<file path="config.mk">
export PLATFORM = ihp-sg13g2
export DESIGN_NAME = tally_scheduler_flat
export DESIGN_NICKNAME = d
export VERILOG_FILES = /design/src/rtl/tally_scheduler_if.sv /design/src/rtl/tally_scheduler.sv /design/src/flat_wrapper.sv
export SDC_FILE = /design/constraint.sdc
export NUM_CORES = 1
export LEC_CHECK = 0
export ABC_AREA = 1
export BUFFER_PORTS_ARGS = -buffer_cell sg13g2_buf_2
export CAP_MARGIN = 30
export CELL_PAD_IN_SITES_DETAIL_PLACEMENT = 1
export CELL_PAD_IN_SITES_GLOBAL_PLACEMENT = 1
export CORE_MARGIN = 24
export CORE_UTILIZATION = 37
export CTS_CLUSTER_DIAMETER = 30
export DETAILED_ROUTE_END_ITERATION = 16
export PLACE_DENSITY_LB_ADDON = 0.1
export SKIP_LAST_GASP = 1
export SLEW_MARGIN = 20
export SYNTH_ARGS = -nofsm -noshare
export SYNTH_HDL_FRONTEND = slang
export SYNTH_SLANG_ARGS = --single-unit
</file>
<file path="constraint.sdc">
create_clock -name clk -period 1.7 [get_ports clk]
set_input_delay 0.085 -clock clk [delete_from_list [all_inputs] [get_ports clk]]
set_output_delay 0.085 -clock clk [all_outputs]
set_load 0.02 [all_outputs]
</file>
<file path="src/rtl/tally_scheduler_if.sv">
// Requester, tally-unit and result signals of the tally scheduler.
// master = requesters/tally unit/result consumer side, slave = scheduler.
interface tally_scheduler_if #(
    parameter int NREQ  = 4,
    parameter int ACC_W = 16
);
    localparam int IDW = $clog2(NREQ);

    logic [NREQ-1:0]   req_valid;
    logic [NREQ*6-1:0] req_data;
    logic [NREQ-1:0]   req_last;
    logic [NREQ-1:0]   req_ready;
    logic [5:0]        tal_in;
    logic [7:0]        tal_out;
    logic              res_valid;
    logic [ACC_W-1:0]  res_data;
    logic [IDW-1:0]    res_id;
    logic              res_sat;
    logic              res_ready;

    modport master (
        output req_valid, req_data, req_last, tal_out, res_ready,
        input  req_ready, tal_in, res_valid, res_data, res_id, res_sat
    );

    modport slave (
        input  req_valid, req_data, req_last, tal_out, res_ready,
        output req_ready, tal_in, res_valid, res_data, res_id, res_sat
    );
endinterface

</file>
<file path="src/rtl/tally_scheduler.sv">
// Round-robin share of one popcount unit across NREQ word streams; sums each job's ones counts.
// Grant 1 cycle after valid, 1 word/cycle, result next cycle; stalls on req_valid low, holds result until res_ready.
module tally_scheduler #(
    parameter int NREQ  = 4,
    parameter int ACC_W = 16
) (
    input  logic              clk,
    input  logic              rst_n,
    tally_scheduler_if.slave  bus
);
    localparam int IDW = $clog2(NREQ);
    // Sum width covers both operands plus a carry, since ACC_W may be narrower than tal_out.
    localparam int SW  = ((ACC_W > 8) ? ACC_W : 8) + 1;
    localparam logic [SW-1:0] MAXV = {{(SW-ACC_W){1'b0}}, {ACC_W{1'b1}}};

    typedef enum logic [1:0] {IDLE, RUN, RESULT} state_t;

    state_t           state, state_nxt;
    logic [IDW-1:0]   gnt, prio_ptr, pick, idx_l;
    logic [ACC_W-1:0] acc, acc_nxt;
    logic             sat, ovf, found;
    logic             beat, last_beat, any_vld;
    logic [SW-1:0]    sum;
    int               idx;

    assign any_vld   = |bus.req_valid;
    assign beat      = (state == RUN) && bus.req_valid[gnt];
    assign last_beat = beat && bus.req_last[gnt];
    assign sum       = SW'(acc) + SW'(bus.tal_out);
    assign ovf       = (sum > MAXV);
    assign acc_nxt   = ovf ? {ACC_W{1'b1}} : sum[ACC_W-1:0];

    // First valid requester at or above prio_ptr, wrapping.
    always_comb begin
        pick  = prio_ptr;
        found = 1'b0;
        idx   = 0;
        idx_l = '0;
        for (int i = 0; i < NREQ; i++) begin
            idx   = (int'(prio_ptr) + i) % NREQ;
            idx_l = IDW'(idx);
            if (!found && bus.req_valid[idx_l]) begin
                pick  = idx_l;
                found = 1'b1;
            end
        end
    end

    always_ff @(posedge clk or negedge rst_n) begin
        if (!rst_n) state <= IDLE;
        else        state <= state_nxt;
    end

    always_comb begin
        state_nxt = state;
        case (state)
            IDLE:    if (any_vld)       state_nxt = RUN;
            RUN:     if (last_beat)     state_nxt = RESULT;
            RESULT:  if (bus.res_ready) state_nxt = IDLE;
            default:                    state_nxt = IDLE;
        endcase
    end

    always_comb begin
        bus.req_ready = '0;
        bus.tal_in    = '0;
        bus.res_valid = 1'b0;
        bus.res_data  = '0;
        bus.res_id    = '0;
        bus.res_sat   = 1'b0;
        case (state)
            RUN: begin
                bus.req_ready[gnt] = 1'b1;
                bus.tal_in         = bus.req_data[6*gnt +: 6];
            end
            RESULT: begin
                bus.res_valid = 1'b1;
                bus.res_data  = acc;
                bus.res_id    = gnt;
                bus.res_sat   = sat;
            end
            default: ;
        endcase
    end

    always_ff @(posedge clk or negedge rst_n) begin
        if (!rst_n) begin
            gnt      <= '0;
            prio_ptr <= '0;
            acc      <= '0;
            sat      <= 1'b0;
        end else if (state == IDLE && any_vld) begin
            gnt <= pick;
            acc <= '0;
            sat <= 1'b0;
        end else if (beat) begin
            acc <= acc_nxt;
            sat <= sat | ovf;
            if (bus.req_last[gnt])
                prio_ptr <= (gnt == IDW'(NREQ-1)) ? '0 : gnt + IDW'(1);
        end
    end
endmodule
</file>
<file path="src/flat_wrapper.sv">
// flat-port wrapper written by rule: the top's interface ports become plain ports
module tally_scheduler_flat 
#(
    parameter int NREQ  = 4,
    parameter int ACC_W = 16
)
  (clk, rst_n, bus_req_valid, bus_req_data, bus_req_last, bus_tal_out, bus_res_ready, bus_req_ready, bus_tal_in, bus_res_valid, bus_res_data, bus_res_id, bus_res_sat);
  tally_scheduler_if #(.NREQ(NREQ), .ACC_W(ACC_W)) bus_i ();
  input  logic clk;
  input  logic rst_n;
  input wire logic [$bits(bus_i.req_valid)-1:0] bus_req_valid;
  input wire logic [$bits(bus_i.req_data)-1:0] bus_req_data;
  input wire logic [$bits(bus_i.req_last)-1:0] bus_req_last;
  input wire logic [$bits(bus_i.tal_out)-1:0] bus_tal_out;
  input wire logic [$bits(bus_i.res_ready)-1:0] bus_res_ready;
  output wire logic [$bits(bus_i.req_ready)-1:0] bus_req_ready;
  output wire logic [$bits(bus_i.tal_in)-1:0] bus_tal_in;
  output wire logic [$bits(bus_i.res_valid)-1:0] bus_res_valid;
  output wire logic [$bits(bus_i.res_data)-1:0] bus_res_data;
  output wire logic [$bits(bus_i.res_id)-1:0] bus_res_id;
  output wire logic [$bits(bus_i.res_sat)-1:0] bus_res_sat;
  assign bus_i.req_valid = bus_req_valid;
  assign bus_i.req_data = bus_req_data;
  assign bus_i.req_last = bus_req_last;
  assign bus_i.tal_out = bus_tal_out;
  assign bus_i.res_ready = bus_res_ready;
  assign bus_req_ready = bus_i.req_ready;
  assign bus_tal_in = bus_i.tal_in;
  assign bus_res_valid = bus_i.res_valid;
  assign bus_res_data = bus_i.res_data;
  assign bus_res_id = bus_i.res_id;
  assign bus_res_sat = bus_i.res_sat;
  tally_scheduler #(.NREQ(NREQ), .ACC_W(ACC_W)) u_core (.clk(clk), .rst_n(rst_n), .bus(bus_i));
endmodule
</file>
==> summary.txt, run 1 <==
Die
  • Die height: 140 um
  • Core area: 8010 um2
  • I/O pin count: 73
  • Initial core utilization: 0.393
  • DIE AREA: 19700 um2
  • Die width: 140 um
  • TAP cells: 0
  • Std-Cell Rows: 23

Detailed routing
  • Final WL: 8.71 mm
  • Detailed Routing Iterations Pass 1: 4
  • First-iteration detailed-routing DRC count: 93
  • Wire length per cell: 24.6 um
  • Metal2 wire length: 5.09 mm
  • Post-route ant nets: 0
  • Via count: 1946
  • Metal4 wire length: 56 um
  • Highest metal used: Metal4
  • Vias/cell: 5.50
  • DR WL Metal3: 3.56 mm
  • DRC viols: 0

Worst setup path
  • Largest fanout on the critical path: 8
  • Max stage delay cell, worst path: dfrbpq_2
  • Worst path buffer plus inverter count: 1
  • Critical-path cell list: nand2_2 -> o21ai_1 -> nand2_1 -> nand2_2 -> nand2_2 -> nand2_1 -> nand3_1 -> nand2_2 -> nand3_1 -> nand2_2 -> nand2_2 -> nor2_2 -> nand3_1 -> buf_4 -> nand2_1
  • Reg2reg start: u_core.acc[0]$_DFFE_PN0P_
  • Reg2Reg Depth: 15
  • Startpoint Class: register
  • Slowest stage delay, CP: 210 ps
  • Critical path type: register to register
  • CP endpoint kind: register
  • Most frequent CP cell: nand2_2
  • CP arrival: 1690 ps
  • Worst r2r dst: u_core.acc[0]$_DFFE_PN0P_
  • Setup slack, reg-to-reg: 80 ps
  • Family with the most delay on the worst path: simple AND/OR/NAND/NOR gates
  • WP data required: 1770 ps

Timing
  • Post-route setup slack: 77.7 ps
  • RSZ-0062 raised after global routing: yes
  • Final hold vios: 0
  • Fmax: 616 MHz
  • Final setup viols: 0
  • Worst clock skew: 6.20 ps
  • Max-fanout violation count: 0
  • Slew @ Worst Pin: 442 ps
  • Max-slew headroom: 0.824
  • Tcrit/Tclk final: 0.954
  • Setup tns final: 0 ps
  • Fin. max-slew vios: 0
  • Min cycle time layout: 1620 ps

Layout
  • Final #Nets: 398
  • Most common cell after layout, fill and taps aside: buf_2
  • Final Cell Area: 4030 um2
  • Final std cells w/o fill: 354
  • Share of layout cells above drive strength 1: 0.254
  • Layout Area Growth over Synthesis: 28.2%
  • Antenna Cells: 0
  • Most frequent cells in the layout: buf_2 (73), nand2_1 (53), inv_1 (31)

Global routing
  • First-pass GRT wire length: 13.4 mm
  • GRT overflow: 0
  • Initial antenna violation count: 0
  • All-Layer GR Usage: 0.0603
  • Vias in the first global route: 2122
  • Largest net degree at the start of global routing: 9

Logic synthesis
  • Synth cell types: 21
  • Post-synthesis sequential area ratio: 0.358
  • Syn Std Cell Area: 3150 um2
  • Cells after synthesis: 259
  • Register bit total from synthesis: 23
  • Synth Area per Inst: 12.1 um2
  • Syn_nets: 302
  • Yosys warning count: 1

Clocking
  • Longest Clk Path Bufs: 2
  • CTS tree: built
  • Sink Count: 23
  • Total CTS buffers: 5
  • Clock-pin slew on the worst setup and hold paths: 40 ps
  • Clk root buf: buf_4
  • Max H-tree Level: 2
  • CTS Hold Bufs: 0
  • Clk Latency, worst-skew pair: 190 ps

Power and ir drop
  • Leak Pwr: 227 nW
  • Peak supply drop: 5800 uV
  • PD cells: 643 nW/um2

Placed design
  • Cells after DPL: 343
  • Detailed Place HPWL: 7.20 mm
  • Placement Cell Area: 3880 um2
  • RePlAce Congestion: 0.525
  • Pre-CTS setup slack: 8.67 ps
  • Port bufs: 72

Hold path
  • Hold Crit Depth: 2
  • Worst hold path startpoint: bus_res_ready
  • Hold endpoint: u_core.state[1]$_DFFE_PN0P_
  • HP Class: input port to register

Status
  • Status: completed

Flow run
  • Max_cap viols: 0
-- power by group --
| group | total (W) | switching, W | internal, W |
|---|---|---|---|
| combinational | 0.00132 | 0.000797 | 0.000521 |
| sequential | 0.00105 | 0.0000924 | 0.000954 |
| clock | 0.000227 | 0.000117 | 0.000110 |
-- cells in the mapped netlist (all sizes together) --
master	number	area share
nand2	59	0.14
inv	30	0.052
nor2	30	0.070
a22oi	25	0.086
dfrbpq	23	0.36
a21oi	19	0.055
o21ai	15	0.043
nand3	11	0.032
nor2b	10	0.029
nand2b	8	0.023
xnor2	8	0.037
buf	6	0.016
xor2	6	0.028
and2	3	0.0087
nand4	2	0.0069
nor3	2	0.0058
a21o	1	0.0040
nor4	1	0.0035
-- layer usage --
layer	track usage	vias up
Metal5	0	-
Metal4	0	0
Metal3	0.0886	11
Metal2	0.161	869
Metal1	-	1066
-- how the worst max path moves through the flow --
stage,from,cells past startpoint,endpoint
5_1_grt,u_core.acc[0]$_DFFE_PN0P_,15,u_core.acc[3]$_DFFE_PN0P_
3_5_place_dp,u_core.acc[0]$_DFFE_PN0P_,15,u_core.acc[14]$_DFFE_PN0P_
6_report,u_core.acc[0]$_DFFE_PN0P_,15,u_core.acc[0]$_DFFE_PN0P_
4_1_cts,u_core.acc[0]$_DFFE_PN0P_,15,u_core.acc[14]$_DFFE_PN0P_
2_1_floorplan,u_core.acc[0]$_DFFE_PN0P_,15,u_core.acc[8]$_DFFE_PN0P_
3_3_place_gp,u_core.acc[0]$_DFFE_PN0P_,15,u_core.acc[14]$_DFFE_PN0P_
-- final cells by class --
class | count | area [um2]
fill | 647 | 3980
multi-input combinational | 200 | 1820
sequential | 23 | 1130
timing repair buffer | 95 | 846
inverter | 30 | 163
clock buffer | 5 | 72.6
clock inverter | 1 | 5.44
-- kinds of logic after synthesis --
| family | Yosys count | synth area share |
|---|---|---|
| buf+inv | 36 | 0.0681 |
| compound gates | 60 | 0.188 |
| xor+xnor | 14 | 0.0646 |
| simple gates | 126 | 0.321 |
| flops | 23 | 0.358 |
-- repair_timing --
action	in CTS	in global routing
endpoints found under the setup margin	1	15
setup buffers	1	4
pin swaps	1	4
resized for setup	0	10
-- flip-flops by register name, indices dropped and copies added, names as in the netlist --
| register | cells |
|---|---|
| u_core.sat | 1 |
| u_core.acc | 16 |
| u_core.state | 2 |
| u_core.gnt | 2 |
| u_core.prio_ptr | 2 |
-- metrics by stage --
step	util	total power [W]	hold slack [ps]
after floorplan	-	0.00191	168
after global placement	0.484	0.00232	231
after detailed placement	0.484	0.00234	233
after CTS	0.495	0.00258	22.6
after global routing	0.503	0.00280	15.9
final	0.503	0.00259	31.4
Note: power is estimated with default switching activity, not from simulation.
==> inputs of run 2 (changes only) <==
Settings changed: PLACE_DENSITY set to 0.81, PLACE_DENSITY_LB_ADDON 0.1 to not set.
==> summary.txt, run 2 (synthesis gave the netlist of run 1 again) <==
Die
  • TAP cells: 0
  • Initial core utilization: 0.393
  • Die height: 140 um
  • DIE AREA: 19700 um2
  • I/O pin count: 73
  • Std-Cell Rows: 23
  • Core area: 8010 um2
  • Die width: 140 um

Clocking
  • Max H-tree Level: 2
  • Total CTS buffers: 5
  • Clk root buf: buf_4
  • Sink Count: 23
  • CTS Hold Bufs: 0
  • CTS tree: built
  • Longest Clk Path Bufs: 2
  • Clock-pin slew on the worst setup and hold paths: 40 ps
  • Clk Latency, worst-skew pair: 190 ps

Timing
  • Worst clock skew: 2.85 ps
  • Final hold vios: 0
  • Final setup viols: 0
  • Max-fanout violation count: 0
  • Min cycle time layout: 1640 ps
  • WHS: 51.9 ps
  • Setup tns final: 0 ps
  • Max-slew headroom: 0.833
  • Slew @ Worst Pin: 420 ps
  • RSZ-0062 raised after global routing: yes
  • Fin. max-slew vios: 0
  • Tcrit/Tclk final: 0.967
  • Fmax: 609 MHz

Worst setup path
  • Startpoint Class: register
  • CP arrival: 1710 ps
  • Max stage delay cell, worst path: dfrbpq_2
  • WP data required: 1770 ps
  • Critical-path cell list: nand2_2 -> o21ai_1 -> nand2_1 -> nand2_2 -> nand2_2 -> nand2_2 -> nand3_1 -> nand2_1 -> nand3_1 -> nand2_2 -> nand2_2 -> nor2_2 -> nand3_1 -> buf_4 -> a21oi_2
  • CP endpoint kind: register
  • Family with the most delay on the worst path: simple AND/OR/NAND/NOR gates
  • Slowest stage delay, CP: 210 ps
  • Worst path buffer plus inverter count: 1
  • Largest fanout on the critical path: 7
  • Critical path type: register to register
  • Most frequent CP cell: nand2_2

Detailed routing
  • Final WL: 9.57 mm
  • DR WL Metal3: 3.24 mm
  • Via count: 2021
  • Wire length per cell: 26.2 um
  • Metal4 wire length: 236 um
  • Detailed Routing Iterations Pass 1: 4
  • First-iteration detailed-routing DRC count: 97
  • Metal2 wire length: 6.09 mm
  • DRC viols: 0
  • Post-route ant nets: 0
  • Vias/cell: 5.54

Layout
  • Most frequent cells in the layout: buf_2 (73), nand2_1 (51), inv_1 (31), buf_1 (31), nor2_1 (29)
  • Max reg flops: 16
  • Antenna Cells: 0
  • Most common cell after layout, fill and taps aside: buf_2
  • Layout Area Growth over Synthesis: 30.9%
  • Final #Nets: 409
  • Util after Layout: 0.514
  • Share of layout cells above drive strength 1: 0.252
  • Reg with most FFs: u_core.acc
  • Final Cell Area: 4120 um2

Global routing
  • First-pass GRT wire length: 14.2 mm
  • GRT overflow: 0
  • All-Layer GR Usage: 0.0648
  • Vias in the first global route: 2078
  • Initial antenna violation count: 0
  • Largest net degree at the start of global routing: 9

Power and ir drop
  • PD cells: 651 nW/um2
  • Peak supply drop: 7610 uV
  • Leak Pwr: 220 nW

Placed design
  • Detailed Place HPWL: 7.76 mm
  • Placement Cell Area: 3900 um2
  • RePlAce Congestion: 0.468
  • Port bufs: 72

Flow run
  • Max_cap viols: 0

Status
  • Status: completed

Hold path
  • HP Class: input port to register
run 2: final timing paths:
check / cells after the start / startpoint / slack, ps / endpoint
worst max-delay path: 15 / u_core.acc[0]$_DFFE_PN0P_ / 60 / u_core.sat$_DFFE_PN0P_
worst min-delay path: 2 / bus_res_ready / 50 / u_core.state[1]$_DFFE_PN0P_
worst max register to register: 15 / u_core.acc[0]$_DFFE_PN0P_ / 60 / u_core.sat$_DFFE_PN0P_
worst min register to register: 2 / u_core.sat$_DFFE_PN0P_ / 320 / u_core.sat$_DFFE_PN0P_
max in group asynchronous: 3 / rst_n / 1130 / u_core.acc[4]$_DFFE_PN0P_
min in group asynchronous: 1 / rst_n / 90 / u_core.acc[9]$_DFFE_PN0P_
run 2: worst register-to-register path: cells and delay by family, from the launching register on:
kind	cells	stage delay [ps]
AND/OR/NAND/NOR	12	980
flip-flops	1	210
AO/OA/AOI/OAI	2	190
buffers and inverters	1	130
run 2: repair_timing:
action | CTS | global route
setup buffers | 1 | 15
resized for setup | 1 | 8
pin swaps | 1 | 7
endpoints found under the setup margin | 8 | 17
run 2: stage by stage:
stage          worst slack (ps)  total power [W]  cells
2_1_floorplan               221          0.00191    259
3_3_place_gp               77.9          0.00235    343
3_5_place_dp              -40.0          0.00239    343
4_1_cts                    24.5          0.00262    350
5_1_grt                    -105          0.00288    365
6_report                   56.7          0.00268    365
run 2: cell type report:
class,instances,area (um2)
clock buffer,5,72.6
clock inverter,1,5.44
fill,644,3890
inverter,30,163
multi-input combinational,200,1820
sequential,23,1130
timing repair buffer,106,925
run 2: routing by layer:
| layer | vias up | track usage | share of wire |
|---|---|---|---|
| Metal1 | 1084 | - | - |
| Metal2 | 919 | 0.187 | 0.64 |
| Metal3 | 18 | 0.0820 | 0.34 |
| Metal4 | 0 | 0.00330 | 0.025 |
| Metal5 | - | 0 | 0 |
run 2: power by group:
group          internal, W  switching [W]
clock network     0.000110       0.000119
logic             0.000565       0.000838
registers         0.000954      0.0000949
==> inputs of run 3 (changes only) <==
Settings changed: CORE_ASPECT_RATIO set to 1.5.
==> summary.txt, run 3 (synthesis gave the netlist of run 1 again) <==
Status
  • Status: completed

Die
  • DIE AREA: 19800 um2
  • TAP cells: 0
  • Initial core utilization: 0.383
  • Die height: 161 um
  • Core area: 8210 um2
  • Die width: 123 um
  • Std-Cell Rows: 29
  • I/O pin count: 73

Clocking
  • Sink Count: 23
  • CTS tree: built
  • Clk Latency, worst-skew pair: 190 ps
  • Clk root buf: buf_4
  • Clock-pin slew on the worst setup and hold paths: 40 ps
  • Total CTS buffers: 5
  • Max H-tree Level: 2
  • Longest Clk Path Bufs: 2

Timing
  • Slew @ Worst Pin: 219 ps
  • Setup tns final: 0 ps
  • Fin. max-slew vios: 0
  • Tcrit/Tclk final: 0.913
  • Final hold vios: 0
  • Min cycle time layout: 1550 ps
  • Fmax: 644 MHz
  • Final setup viols: 0
  • Worst clock skew: 4.70 ps
  • Max-fanout violation count: 0
  • WHS: 35.8 ps
  • Post-route setup slack: 148 ps
  • Max-slew headroom: 0.913

Layout
  • Most common cell after layout, fill and taps aside: buf_2
  • Util after Layout: 0.502
  • Antenna Cells: 0
  • Layout Area Growth over Synthesis: 30.9%
  • Max reg flops: 16
  • Final #Nets: 409
  • Reg with most FFs: u_core.acc
  • Most frequent cells in the layout: buf_2 (72), nand2_1 (53), buf_1 (32)
  • Share of layout cells above drive strength 1: 0.247
  • Fillers: 645
  • Area of the multi-input gates: 1820 um2
  • Reg area: 1130 um2

Power and ir drop
  • PD cells: 643 nW/um2
  • Switching power: 0.00103 W
  • Power share of the sequential group: 0.396
  • Total power: 0.00265 W
  • Leak Pwr: 236 nW
  • Internal power: 0.00162 W
  • Peak supply drop: 8170 uV
  • Comb pwr share: 0.518
  • Switch share: 0.388
  • Clock Power Share: 0.086

Placed design
  • RePlAce Congestion: 0.561
  • Pre-CTS setup slack: -0.108 ps
  • Detailed Place HPWL: 7.48 mm
  • Port bufs: 72

Worst setup path
  • Startpoint Class: register
  • Critical path type: register to register
  • Most frequent CP cell: nand2_2
  • Critical-path cell list: nand2_2 -> o21ai_1 -> nand2_1 -> nand2_2 -> nand2_2 -> nand2_2 -> nand3_1 -> nand2_1 -> nand3_1 -> nand2_2 -> nand2_2 -> nor2_2 -> nand3_1 -> buf_4 -> a21oi_2
  • CP endpoint kind: register
  • Max stage delay cell, worst path: dfrbpq_2
  • Slowest stage delay, CP: 200 ps
  • WP data required: 1770 ps
  • CP arrival: 1620 ps
  • Largest fanout on the critical path: 8
  • Worst path buffer plus inverter count: 1
  • Family with the most delay on the worst path: simple AND/OR/NAND/NOR gates

Detailed routing
  • First-iteration detailed-routing DRC count: 83
  • DRC viols: 0
  • Via count: 2014
  • Detailed Routing Iterations Pass 1: 4
  • Post-route ant nets: 0
  • Final WL: 8.91 mm
  • Wire length per cell: 24.4 um
  • Vias/cell: 5.52

Global routing
  • Largest net degree at the start of global routing: 9
  • Initial antenna violation count: 0
  • First-pass GRT wire length: 14.0 mm
  • Vias in the first global route: 2133
  • GRT overflow: 0
  • All-Layer GR Usage: 0.0622

Flow run
  • Max_cap viols: 0

Hold path
  • HP Class: input port to register
==> run 3: cell types whose count changed in the layout (fill, tap and decap cells not counted) <==
cell	previous run	this run
nor3_2	0	1
buf_2	73	72
buf_1	31	32
nand2_1	51	53
nand2_2	8	6
nor3_1	2	1
==> run 3: worst reg2reg max path, stage delays in order (launching register included) <==
cell	delay, ps
dfrbpq_2	200
nand2_2	60
o21ai_1	120
nand2_1	90
nand2_2	50
nand2_2	60
nand2_2	40
nand3_1	80
nand2_1	70
nand3_1	120
nand2_2	80
nand2_2	60
nor2_2	80
nand3_1	130
buf_4	140
a21oi_2	60
==> run 3: power groups by stage <==
stage,Sequential (W),Combinational (W),Clock [W]
after floorplan,0.00103,0.000881,0
after global placement,0.00105,0.00128,0
after detailed placement,0.00106,0.00131,0
after CTS,0.00105,0.00132,0.000235
after global routing,0.00106,0.00154,0.000254
final,0.00105,0.00137,0.000227
==> run 3: worst paths after layout <==
path	slack (ps)	from	end	cells past startpoint
worst max-delay path	150	u_core.acc[0]$_DFFE_PN0P_	u_core.sat$_DFFE_PN0P_	15
worst min-delay path	40	bus_res_ready	u_core.state[1]$_DFFE_PN0P_	2
worst max register to register	150	u_core.acc[0]$_DFFE_PN0P_	u_core.sat$_DFFE_PN0P_	15
worst min register to register	320	u_core.acc[14]$_DFFE_PN0P_	u_core.acc[14]$_DFFE_PN0P_	2
max in group asynchronous	1120	rst_n	u_core.acc[9]$_DFFE_PN0P_	3
min in group asynchronous	130	rst_n	u_core.acc[5]$_DFFE_PN0P_	1
==> run 3: repair_timing <==
item	4_1_cts	5_1_grt
pin swaps	0	5
gates resized for setup	0	9
setup endpoints to repair	2	16
hold buffers	0	0
setup buffers	1	11
==> run 3: cell type report <==
class                      count  share of cell area
clock buffer                   5              0.0176
clock inverter                 1             0.00132
inverter                      30              0.0397
multi-input combinational    200               0.442
sequential                    23               0.275
timing repair buffer         106               0.224
==> run 3: routing by layer <==
| layer | global-route usage | wire length (um) | share of wire |
|---|---|---|---|
| Metal5 | 0 | 0 | 0 |
| Metal4 | 0.000937 | 169 | 0.019 |
| Metal3 | 0.0840 | 3410 | 0.38 |
| Metal2 | 0.175 | 5330 | 0.60 |
==> run 3: stage by stage <==
stage,std cells,cell area (um2)
detailed placement,347,3910
finish,365,4120
global placement,347,3910
CTS,354,4000
global route,365,4120
floorplan,259,3150
